File: src/rtl/calc_pkg.sv
// Shared types and constants for the calculator display path.
package calc_pkg;

  // One seven-segment digit: bit0=a .. bit6=g, bit7=dp.
  typedef logic [7:0] seg_t;

  // Active-low "everything off" pattern for the cathode lines.
  localparam seg_t SEG_OFF = 8'hFF;

  // Brightness code that keeps every drive cycle lit.
  localparam logic [3:0] BRIGHT_FULL = 4'hF;

  // Position within a digit slot: dark guard interval, then drive window.
  typedef enum logic {
    PH_BLANK = 1'b0,
    PH_DRIVE = 1'b1
  } phase_e;

endpackage

File: src/rtl/seg_scan_driver_scan_timer.sv
// Slot and digit sequencing for the scan driver: slot counter, digit index,
// blank/drive phase and the once-per-frame pulse.
module scan_timer
  import calc_pkg::*;
#(
  parameter int NumDigits   = 8,
  parameter int DigitCycles = 1000,
  parameter int BlankCycles = 16,
  localparam int CntW = $clog2(DigitCycles),
  localparam int DigW = (NumDigits > 1) ? $clog2(NumDigits) : 1
) (
  input  logic            clk_i,
  input  logic            rst_i,
  output logic [CntW-1:0] cnt_o,
  output logic [DigW-1:0] digit_o,
  output logic            drive_o,
  output logic            load_o,
  output logic            frame_o
);

  localparam logic [CntW-1:0] CntLast  = CntW'(DigitCycles - 1);
  localparam logic [CntW-1:0] CntBlank = CntW'(BlankCycles);
  localparam logic [DigW-1:0] DigLast  = DigW'(NumDigits - 1);

  logic [CntW-1:0] cnt_q, cnt_d;
  logic [DigW-1:0] digit_q, digit_d;
  logic            frame_q;
  logic            frameStart;
  phase_e          phase;

  // Advance the slot counter every cycle; the digit index steps on slot wrap.
  always_comb begin
    cnt_d   = cnt_q + CntW'(1);
    digit_d = digit_q;
    if (cnt_q == CntLast) begin
      cnt_d   = '0;
      digit_d = (digit_q == DigLast) ? '0 : digit_q + DigW'(1);
    end
  end

  // Phase and frame start are pure functions of the current position.
  always_comb begin
    phase      = (cnt_q < CntBlank) ? PH_BLANK : PH_DRIVE;
    frameStart = (cnt_q == '0) && (digit_q == '0);
  end

  // Position registers plus the registered frame pulse (dark on reset).
  always_ff @(posedge clk_i or posedge rst_i) begin
    if (rst_i) begin
      cnt_q   <= '0;
      digit_q <= '0;
      frame_q <= 1'b0;
    end else begin
      cnt_q   <= cnt_d;
      digit_q <= digit_d;
      frame_q <= frameStart;
    end
  end

  assign cnt_o   = cnt_q;
  assign digit_o = digit_q;
  assign drive_o = (phase == PH_DRIVE);
  assign load_o  = frameStart;
  assign frame_o = frame_q;

endmodule

File: src/rtl/seg_scan_driver.sv
// Time-multiplexed seven-segment scan driver with per-frame shadow copy,
// anti-ghosting blank interval and 4-bit PWM brightness.
module seg_scan_driver
  import calc_pkg::*;
#(
  parameter int NumDigits   = 8,
  parameter int DigitCycles = 1000,
  parameter int BlankCycles = 16
) (
  input  logic                   clk_i,
  input  logic                   rst_i,
  input  logic [8*NumDigits-1:0] segments_i,
  input  logic                   enable_i,
  input  logic [3:0]             brightness_i,
  output logic [NumDigits-1:0]   anodes_o,
  output logic [7:0]             cathodes_o,
  output logic                   frame_o
);

  localparam int CntW = $clog2(DigitCycles);
  localparam int DigW = (NumDigits > 1) ? $clog2(NumDigits) : 1;

  logic [CntW-1:0]        cnt;
  logic [DigW-1:0]        digit;
  logic                   drive;
  logic                   load;

  seg_t [NumDigits-1:0]   shadow_q, shadow_d;
  logic [NumDigits-1:0]   anodes_q, anodes_d;
  seg_t                   cathodes_q, cathodes_d;
  logic [3:0]             pwmPhase;
  logic                   lit;

  scan_timer #(
    .NumDigits  (NumDigits),
    .DigitCycles(DigitCycles),
    .BlankCycles(BlankCycles)
  ) u_timer (
    .clk_i  (clk_i),
    .rst_i  (rst_i),
    .cnt_o  (cnt),
    .digit_o(digit),
    .drive_o(drive),
    .load_o (load),
    .frame_o(frame_o)
  );

  // Shadow copy only refreshes at frame start so a frame never tears.
  always_comb begin
    shadow_d = shadow_q;
    if (load) begin
      shadow_d = segments_i;
    end
  end

  // PWM compare and next output pattern; only the current digit may be lit.
  always_comb begin
    pwmPhase   = 4'(32'(cnt) - 32'(BlankCycles));
    lit        = drive && enable_i &&
                 ((brightness_i == BRIGHT_FULL) || (pwmPhase < brightness_i));
    anodes_d   = '1;
    cathodes_d = SEG_OFF;
    if (lit) begin
      anodes_d[digit] = 1'b0;
      cathodes_d      = ~shadow_q[digit];
    end
  end

  // Shadow and output registers; reset forces the display dark at once.
  always_ff @(posedge clk_i or posedge rst_i) begin
    if (rst_i) begin
      shadow_q   <= '0;
      anodes_q   <= '1;
      cathodes_q <= SEG_OFF;
    end else begin
      shadow_q   <= shadow_d;
      anodes_q   <= anodes_d;
      cathodes_q <= cathodes_d;
    end
  end

  assign anodes_o   = anodes_q;
  assign cathodes_o = cathodes_q;

endmodule

File: config.mk
export PLATFORM = asap7
export DESIGN_NAME = seg_scan_driver
export DESIGN_NICKNAME = d
export VERILOG_FILES = /design/src/rtl/calc_pkg.sv /design/src/rtl/seg_scan_driver_scan_timer.sv /design/src/rtl/seg_scan_driver.sv
export SDC_FILE = /design/constraint.sdc
export NUM_CORES = 1
export LEC_CHECK = 0
export BUFFER_PORTS_ARGS = -buffer_cell BUFx4_ASAP7_75t_R
export CAP_MARGIN = 20
export CELL_PAD_IN_SITES_DETAIL_PLACEMENT = 0
export CELL_PAD_IN_SITES_GLOBAL_PLACEMENT = 2
export CORE_UTILIZATION = 38
export CORNER = WC
export DETAILED_ROUTE_END_ITERATION = 6
export GPL_TIMING_DRIVEN = 0
export PLACE_DENSITY_LB_ADDON = 0.1
export SYNTH_ARGS = -nofsm -noshare
export SYNTH_HDL_FRONTEND = slang
export SYNTH_SLANG_ARGS = --single-unit
File: constraint.sdc
# times in ps, capacitances in fF
create_clock -name clk_i -period 1060 [get_ports clk_i]
set_input_delay 212 -clock clk_i [delete_from_list [all_inputs] [get_ports clk_i]]
set_output_delay 212 -clock clk_i [all_outputs]
set_load 2 [all_outputs]
==> reports/metrics.csv, run 1 <==
metric,value,unit
cp-end-kind,output pin,
critical_path.startpoint,cathodes_o[7]$_DFF_PP1_,
wl_m2,685,um
cts_root_buf,BUFx4,
ys.flop_type,DFFASRHQNx1,
finClkSkew,6.51,ps
fin_nets,752,
syn_area,69.3,um^2
die-area,240,um^2
async_reset_ff_share,100,%
ys_seq_area_share,51.4,%
hold_ws,101,ps
cap_viol_max_count,0,
ir_drop,0.676,mV
worst_path_dominant_cell_family,flip-flops,
post_cts.repair.setup_buffers,0,
crit_path_start_kind,flop,
timing.final.max_slew_violations,0,
hold_path_class,flop to flop,
synth_cells,487,
initial_core_util,39.0,%
ys_warn_count,1,
m3_length,717,um
crit_chain,INVx1 > BUFx4,
critPathMaxStageDelay,103,ps
grt_pass1_vias,4730,
path_max_fanout,1,
pin_count,88,
crit_slowest_cell,DFFASRHQNx1,
final-setup-viol-count,0,
drtAntennaViolNets,0,
worst_pin_slew,123,ps
via_count,4995,
synthTopCellsByArea,"DFFASRHQNx1, OR3x1, OA21x2, INVx1, BUFx2",
post_drt_wl_per_cell,2.02,um
ctsResizeCount,0,
fin_cells,784,
clkSinkCount,94,
hpwlAfterDp,1180,um
die_height,15.5,um
timing.final.crit_period,466,ps
yosysMostFrequentCell,DFFASRHQNx1,
multi_input_area,26.7,um^2
tns,0,ps
drcViolationCount,0,
slew_headroom,61.5,%
max_freq,2150,MHz
numCtsBuffers,9,
avgSynthCellArea,0.142,um^2
synth_top_area_share,51.4,%
worstSetupPathType,flop to output pin,
insertion_delay,95,ps
antenna_cells,0,
gp_congestion,0.535,
row_count,49,
seqCellArea,35.6,um^2
wl_m4,115,um
drt-pass1-iter-count,4,
io_buffers,87,
num-fill-cells,976,
cts_buffer_depth,2,
gr-usage-all-layers,8.17,%
outcome,completed,
viasPerCell,6.37,
h-tree-depth,3,
hold_violations,0,
die_x,15.5,um
cts_tree,done,
r2r-start,u_timer.digit_o[0]$_DFFE_PP0P_,
p_total,0.000147,W
cp.arrival,254,ps
power.leakage,877,nW
crit_buf_inv,2,
coreArea,178,um^2
rsz0062_at_grt,no,
synthDistinctLibCells,29,
synth_common_cells,"DFFASRHQNx1, INVx1, OR3x1, OA21x2, BUFx2",
period_share,44.0,%
routed_wl,1580,um
synth_seq_cells,94,
hold_buffers,0,
layout-drive-gt1-share,37.3,%
power_density,1660,nW/um^2
top_layer,M5,
area_growth,27.4,%
path_clk_slew,40,ps
grt_max_degree,26,
grt-ovfl-total,0,
min_from,u_timer.cnt_o[0]$_DFF_PP0_,
dp_cells,768,
cp.required,848,ps
yosysTopAreaCell,DFFASRHQNx1,
first_iter_violations,105,
grt_pass1_wl,2500,um
## per-layer routing
layer	track usage [%]	vias to the layer above
M7	0	-
M6	0	0
M5	2.80	0
M4	1.98	62
M3	14.8	258
M2	20.8	2775
M1	-	1900
## worst paths after layout
check / endpoint / slack (ps) / cells past startpoint
min: u_timer.cnt_o[0]$_DFF_PP0_ / 101 / 0
max reg2reg: shadow_q[61]$_DFFE_PP0P_ / 629 / 6
max: cathodes_o[7] / 594 / 2
min in group asynchronous: shadow_q[4]$_DFFE_PP0P_ / 143 / 2
max in group asynchronous: anodes_o[3]$_DFF_PP1_ / 752 / 4
min reg2reg: u_timer.cnt_o[0]$_DFF_PP0_ / 101 / 0
## worst register-to-register path, delay by kind of cell, from the launching register on
family / cells / stage delay [ps]
flops: 1 / 134
buf+inv: 2 / 124
simple gates: 3 / 112
compound gates: 1 / 34
## cell usage in the layout (no fill, tap or decap), drive strengths merged
cell,Yosys,routed
NOR2,3,3
TIEHI,1,94
OA211,16,16
AND3,6,6
OR5,2,2
NAND2,14,14
INV,91,91
OR2,11,11
OAI21,3,3
XNOR2,5,5
AOI21,1,1
AO221,9,9
XOR2,2,2
DFFASRHQN,94,94
AO222,1,1
BUF,36,142
AND4,2,2
AOI211,7,7
OR3,88,88
OR4,5,5
OA21,65,65
AO21,12,12
AND2,13,13
## metrics by stage
stage	util [%]	setup WS [ps]	area, um^2
3_3_place_gp	47.8	33.1	85.1
4_1_cts	49.6	590	88.3
5_1_grt	49.6	581	88.3
3_5_place_dp	48.4	527	86.1
6_report	49.6	594	88.3
2_1_floorplan	-	233	73.4
## power breakdown
part	leakage, nW	total [W]	switching (W)	internal (W)
clock network	41.7	0.0000580	0.0000263	0.0000317
logic	599	0.0000201	0.00000812	0.0000114
registers	236	0.0000685	0.00000169	0.0000666
## final cells by class
| class | instances | share of cell area (%) |
|---|---|---|
| flip-flops and latches | 94 | 40.3 |
| multi-input cells | 265 | 30.2 |
| repair buffers | 90 | 11.1 |
| tie cells | 94 | 4.66 |
| inverters | 91 | 4.56 |
| plain buffers | 36 | 3.37 |
| well taps | 98 | 3.24 |
| clock buffers | 16 | 2.56 |
## logic make-up after synthesis
kind of cell	count (synthesis)	synth area share (%)
DFF	94	51.4
AOI/OAI and AO/OA	114	18.4
xor gates and xnor gates	7	1.64
other	1	0.0631
and+or+nand+nor	144	18.5
buffers and inverters	127	10.0
## state kept, by name, summed over array words and instances, names as in the netlist
register         cells
u_timer.cnt_o       10
cathodes_o           8
u_timer.digit_o      3
anodes_o             8
u_timer.frame_o      1
shadow_q            64
Note: power is estimated with default switching activity, not from simulation.
==> run 2: changes to the inputs <==
--- a/config.mk
+++ b/config.mk
@@ -9,7 +9,7 @@
 export CAP_MARGIN = 20
 export CELL_PAD_IN_SITES_DETAIL_PLACEMENT = 0
 export CELL_PAD_IN_SITES_GLOBAL_PLACEMENT = 2
-export CORE_UTILIZATION = 38
+export CORE_UTILIZATION = 34
 export CORNER = WC
 export DETAILED_ROUTE_END_ITERATION = 6
 export GPL_TIMING_DRIVEN = 0
==> constraint.sdc (replaced) <==
# times in ps, capacitances in fF
create_clock -name clk_i -period 400 [get_ports clk_i]
set_input_delay 80 -clock clk_i [delete_from_list [all_inputs] [get_ports clk_i]]
set_output_delay 80 -clock clk_i [all_outputs]
set_load 2 [all_outputs]
==> run 2 against run 1 <==
Net effect: the flow now finishes with violations (negative setup slack); die area rose by 10%; sequential power grew to 2.6 times the previous value; non-clock buffer count up 16; clock-buffer cell count decreased by 5; sequential cell count unchanged; global-route usage decreased by 0.64 points; clock power up 120%; worst hold slack got worse by 76 ps; wire length grew 5.9%; critical endpoint is now u_timer.digit_o[2]$_DFFE_PP0P_; largest cell class unchanged; largest power group unchanged.
==> reports/metrics.csv, run 2 (synthesis gave the netlist of run 1 again) <==
metric,value,unit,change
hold_path_class,input pin to asynchronous set/reset pin,,was flop to flop
die_height,16.3,um,was 15.5 um
crit_path_start_kind,flop,,unchanged
layout-drive-gt1-share,39.1,%,was 37.3%
m3_length,805,um,was 717 um
final_cell_area,90.2,um^2,was 88.3 um^2
largest_register_ffs,64,,unchanged
power.leakage,946,nW,was 877 nW
grt-ovfl-total,0,,unchanged
reg2reg_to,u_timer.digit_o[2]$_DFFE_PP0P_,,was shadow_q[61]$_DFFE_PP0P_
timing.final.max_slew_violations,0,,unchanged
grt_max_degree,44,,was 26
top_register,shadow_q,,unchanged
final-setup-viol-count,2,,was 0
clkSinkCount,94,,unchanged
fin_ws,-1.40,ps,was 594 ps
antenna_cells,0,,unchanged
drcViolationCount,0,,unchanged
ir_drop,1.78,mV,was 0.676 mV
numCtsBuffers,9,,unchanged
worst_r2r_path_depth,5,,was 6
grt_pass1_wl,2470,um,was 2500 um
insertion_delay,96,ps,was 95 ps
worst_pin_slew,97.7,ps,was 123 ps
cp.arrival,466,ps,was 254 ps
cp.required,464,ps,was 848 ps
grt_pass1_vias,4810,,was 4730
die-area,265,um^2,was 240 um^2
timing.final.crit_period,401,ps,
rsz0062_at_grt,yes,,was no
layout_commonest_cell,BUFx4,,unchanged
coreArea,199,um^2,was 178 um^2
slew_headroom,69.5,%,was 61.5%
p_comb_share,14.6,%,was 13.7%
r2r_slack,-1,ps,was 629 ps
cp-end-kind,flop,,was output pin
seqCellArea,35.6,um^2,unchanged
area_growth,30.2,%,was 27.4%
outcome,"finished, violations left",,was completed
cts_root_buf,BUFx4,,unchanged
cts_tree,done,,unchanged
cap_viol_max_count,0,,unchanged
violations,negative setup slack,,
r2r-start,u_timer.cnt_o[5]$_DFF_PP0_,,was u_timer.digit_o[0]$_DFFE_PP0P_
dp_cells,773,,was 768
drt-pass1-iter-count,4,,unchanged
placed_area,86.1,um^2,about the same
layout_common_cells,"BUFx4, DFFASRHQNx1, TIEHIx1",,unchanged
hold_ws,25.2,ps,was 101 ps
h-tree-depth,3,,unchanged
path_clk_slew,42,ps,was 40 ps
via_count,5093,,was 4995
fin_cells,807,,was 784
period_share,100,%,
post_drt_wl_per_cell,2.07,um,was 2.02 um
p_int,0.000257,W,was 0.000110 W
finClkSkew,6.62,ps,was 6.51 ps
gp_congestion,0.581,,was 0.535
hpwlAfterDp,1200,um,was 1180 um
first_iter_violations,102,,was 105
initial_core_util,34.8,%,was 39.0%
pin_count,88,,unchanged
worstSetupPathType,flop to flop,,was flop to output pin
p_sw,0.000101,W,was 0.0000361 W
num-fill-cells,1121,,was 976
top_layer,M5,,unchanged
fin_nets,769,,was 752
hold_violations,0,,unchanged
io_buffers,87,,unchanged
power.share.clock,34.9,%,was 39.6%
path_max_fanout,4,,was 1
wl_m4,123,um,was 115 um
row_count,52,,was 49
max_freq,2490,MHz,
seq_power_share,50.5,%,was 46.7%
p_sw_share,28.1,%,was 24.6%
gr-usage-all-layers,7.53,%,was 8.17%
viasPerCell,6.31,,was 6.37
power_density,3980,nW/um^2,was 1660 nW/um^2
cts_buffer_depth,2,,unchanged
die_x,16.3,um,was 15.5 um
drtAntennaViolNets,0,,unchanged
wl_m2,689,um,was 685 um
multi_input_area,27.0,um^2,was 26.7 um^2
routed_wl,1670,um,was 1580 um
## run 2: cell types whose count changed in the layout (fill, tap and decap cells not counted), moves of 2 or more
cell / before / now
BUFx10: 4 / 1
BUFx8: 3 / 1
BUFx3: 1 / 13
BUFx4f: 0 / 7
INVx3: 0 / 4
BUFx6f: 4 / 10
BUFx2: 30 / 22
## run 2: cell type report
class                   instances  share of cell area, %
plain buffers                  35                   3.98
inverters                      91                   4.48
tie cells                      94                   4.56
multi-input cells             266                   29.9
clock inverters                 5                  0.420
clock buffers                  11                   1.44
flip-flops and latches         94                   39.5
well taps                     104                   3.36
repair buffers                107                   12.4
## run 2: worst max-delay path by stage
stage,startpoint,slack (ps),to,cells after the start
final,u_timer.cnt_o[5]$_DFF_PP0_,-1,u_timer.digit_o[2]$_DFFE_PP0P_,5
after global routing,u_timer.cnt_o[5]$_DFF_PP0_,-9,u_timer.digit_o[2]$_DFFE_PP0P_,5
after CTS,u_timer.cnt_o[5]$_DFF_PP0_,-5,u_timer.digit_o[2]$_DFFE_PP0P_,5
after detailed placement,u_timer.cnt_o[0]$_DFF_PP0_,-35,shadow_q[59]$_DFFE_PP0P_,6
after global placement,rst_i,-120,cathodes_o[2]$_DFF_PP1_,2
after floorplan,u_timer.cnt_o[1]$_DFF_PP0_,6,u_timer.digit_o[2]$_DFFE_PP0P_,5
## run 2: worst max-delay path: stages (launching register included)
cell,delay [ps]
DFFASRHQNx1,115
OR4x1,69
OR5x1,79
BUFx6f,35
OR3x1,51
XNOR2x1,19
## run 2: per-stage QoR
step	utilization [%]	setup WS, ps	setup TNS [ps]	total power [W]
after floorplan	-	6.11	0	0.000215
after global placement	42.8	-120	-4949	0.000237
after detailed placement	43.2	-35.3	-1939	0.000238
after CTS	44.7	-4.75	-4.75	0.000361
after global routing	45.2	-8.52	-16.2	0.000372
final	45.2	-1.40	-2.19	0.000359
## run 2: layer usage
metal,global-route usage (%),vias up
M7,0,-
M6,0,0
M5,2.15,0
M4,2.54,59
M3,14.6,247
M2,17.6,2849
M1,-,1938
## run 2: power by group through the flow
stage                     logic [W]  clock network [W]  registers (W)
after CTS                 0.0000520           0.000128       0.000181
final                     0.0000524           0.000125       0.000181
after global routing      0.0000554           0.000135       0.000182
after global placement    0.0000496                  0       0.000187
after detailed placement  0.0000519                  0       0.000186
after floorplan           0.0000298                  0       0.000186
## run 2: timing repair
item	4_1_cts	5_1_grt
hold endpoints to repair	12	0
setup buffers	11	6
hold buffers	1	0
endpoints found under the setup margin	74	69
cloned	0	1
pin swaps	4	5
resized for setup	23	16
==> run 3: changes to the inputs <==
--- a/config.mk
+++ b/config.mk
@@ -6,7 +6,6 @@
 export NUM_CORES = 1
 export LEC_CHECK = 0
 export BUFFER_PORTS_ARGS = -buffer_cell BUFx4_ASAP7_75t_R
-export CAP_MARGIN = 20
 export CELL_PAD_IN_SITES_DETAIL_PLACEMENT = 0
 export CELL_PAD_IN_SITES_GLOBAL_PLACEMENT = 2
 export CORE_UTILIZATION = 34
@@ -14,6 +13,7 @@
 export DETAILED_ROUTE_END_ITERATION = 6
 export GPL_TIMING_DRIVEN = 0
 export PLACE_DENSITY_LB_ADDON = 0.1
+export SETUP_SLACK_MARGIN = 40.0
 export SYNTH_ARGS = -nofsm -noshare
 export SYNTH_HDL_FRONTEND = slang
 export SYNTH_SLANG_ARGS = --single-unit
==> run 3 against run 2 <==
Net effect: the run now ends clean; critical endpoint is now cathodes_o[3]$_DFF_PP1_; wire length decreased by 0.18%; final area is 3.2% higher; worst hold slack better by 3.8 ps; core utilization grew 1.4 points.
==> reports/metrics.csv, run 3 (synthesis gave the netlist of run 1 again) <==
metric,value,unit,change
die_x,16.3,um,unchanged
cts_tree,done,,unchanged
timing.final.crit_period,398,ps,was 401 ps
drtAntennaViolNets,0,,unchanged
outcome,completed,,"was finished, violations left"
initial_core_util,34.8,%,unchanged
area_growth,34.3,%,was 30.2%
timing.final.max_slew_violations,0,,unchanged
grt-ovfl-total,0,,unchanged
drt-pass1-iter-count,4,,unchanged
cp.arrival,466,ps,about the same
grt_pass1_wl,2560,um,was 2470 um
wl_m2,728,um,was 689 um
cp.required,467,ps,was 464 ps
drcViolationCount,0,,unchanged
clkSinkCount,94,,unchanged
hpwlAfterDp,1220,um,was 1200 um
seqCellArea,35.6,um^2,unchanged
top_register,shadow_q,,unchanged
antenna_cells,0,,unchanged
multi_input_area,26.7,um^2,was 27.0 um^2
wl_m4,117,um,was 123 um
cts_buffer_depth,2,,unchanged
layout-drive-gt1-share,40.8,%,was 39.1%
power_density,3830,nW/um^2,was 3980 nW/um^2
critical_path.startpoint,u_timer.cnt_o[1]$_DFF_PP0_,,was u_timer.cnt_o[5]$_DFF_PP0_
largest_register_ffs,64,,unchanged
hold_path_class,input pin to asynchronous set/reset pin,,unchanged
fin_cells,825,,was 807
h-tree-depth,3,,unchanged
gr-usage-all-layers,7.74,%,was 7.53%
dp_cells,773,,unchanged
cts_root_buf,BUFx4,,unchanged
via_count,5138,,was 5093
hold_ws,29.0,ps,was 25.2 ps
hold_violations,0,,unchanged
row_count,52,,unchanged
grt_pass1_vias,4924,,was 4810
m3_length,767,um,was 805 um
finClkSkew,7.33,ps,was 6.62 ps
power.leakage,1050,nW,was 946 nW
layout_commonest_cell,BUFx4,,unchanged
p_total,0.000357,W,was 0.000359 W
cp-end-kind,flop,,unchanged
post_drt_wl_per_cell,2.03,um,was 2.07 um
path_max_fanout,6,,was 4
slew_headroom,61.2,%,was 69.5%
max_freq,2510,MHz,was 2490 MHz
viasPerCell,6.23,,was 6.31
cap_viol_max_count,0,,unchanged
tns,0,ps,was -2.19 ps
die_height,16.3,um,unchanged
period_share,99.6,%,was 100%
routed_wl,1670,um,about the same
io_buffers,87,,unchanged
pin_count,88,,unchanged
final_cell_area,93.1,um^2,was 90.2 um^2
coreArea,199,um^2,unchanged
r2r-start,u_timer.cnt_o[1]$_DFF_PP0_,,was u_timer.cnt_o[5]$_DFF_PP0_
die-area,265,um^2,unchanged
worstSetupPathType,flop to flop,,unchanged
gp_congestion,0.566,,was 0.581
first_iter_violations,112,,was 102
insertion_delay,96,ps,about the same
final-setup-viol-count,0,,was 2
rsz0062_at_grt,yes,,unchanged
worst_pin_slew,124,ps,was 97.7 ps
placed_area,86.4,um^2,was 86.1 um^2
grt_max_degree,44,,unchanged
numCtsBuffers,9,,unchanged
fin_nets,787,,was 769
num-fill-cells,1131,,was 1121
crit_path_start_kind,flop,,unchanged
layout_common_cells,"BUFx4, DFFASRHQNx1, TIEHIx1",,unchanged
ir_drop,1.33,mV,was 1.78 mV
path_clk_slew,42,ps,about the same
==> run 3: metal layers <==
metal / track usage (%) / part of all wire [%] / vias up
M1: - / - / 1971
M3: 14.6 / 46 / 252
M5: 2.61 / 3.5 / 0
M7: 0 / 0 / -
M4: 2.10 / 7.0 / 43
M6: 0 / 0 / 0
M2: 18.8 / 44 / 2872
==> run 3: cell type report <==
| cell class | instances | share of cell area (%) |
|---|---|---|
| buffer | 36 | 5.32 |
| clock buffer | 13 | 1.52 |
| clock inverter | 3 | 0.235 |
| inverter | 91 | 4.35 |
| multi-input combinational | 265 | 28.7 |
| sequential | 94 | 38.3 |
| tap | 104 | 3.26 |
| tie | 94 | 4.42 |
| timing repair buffer | 125 | 13.9 |
==> run 3: worst max-delay path, cell delays in order, from the launching register on <==
cell and delay [ps]:
DFFASRHQNx1 122, BUFx3 44, AO222x2 68, INVx2 12
AO221x2 56, BUFx6f 35, AO221x1 31
==> run 3: power by group <==
group / leakage, nW / internal, W / total [W] / switching, W
clock: 26.5 / 0.0000511 / 0.000122 / 0.0000710
sequential: 236 / 0.000177 / 0.000181 / 0.00000465
combinational: 789 / 0.0000310 / 0.0000533 / 0.0000215
total: 1050 / 0.000259 / 0.000357 / 0.0000971
==> run 3: worst paths after layout <==
path	to	slack, ps	cells past startpoint
min in group clk_i	shadow_q[14]$_DFFE_PP0P_	52	3
setup reg to reg	cathodes_o[3]$_DFF_PP1_	2	6
hold reg to reg	u_timer.cnt_o[0]$_DFF_PP0_	93	0
max in group asynchronous	cathodes_o[0]$_DFF_PP1_	208	5
hold / removal	u_timer.cnt_o[4]$_DFF_PP0_	29	3
setup / recovery	cathodes_o[3]$_DFF_PP1_	2	6
==> run 3: per-stage QoR <==
step           setup slack, ps  util, %
6_report                  1.61     46.7
5_1_grt                  -8.16     46.7
4_1_cts                   1.73     45.8
3_5_place_dp             -20.6     43.3
3_3_place_gp             -17.6     42.9
2_1_floorplan             7.18        -
==> run 3: repair_timing <==
item	CTS	global route
resized for setup	37	21
cloned	4	3
setup buffers	17	11
pin swaps	8	19
hold endpoints to repair	4	0
setup endpoints to repair	82	85
hold buffers	1	0
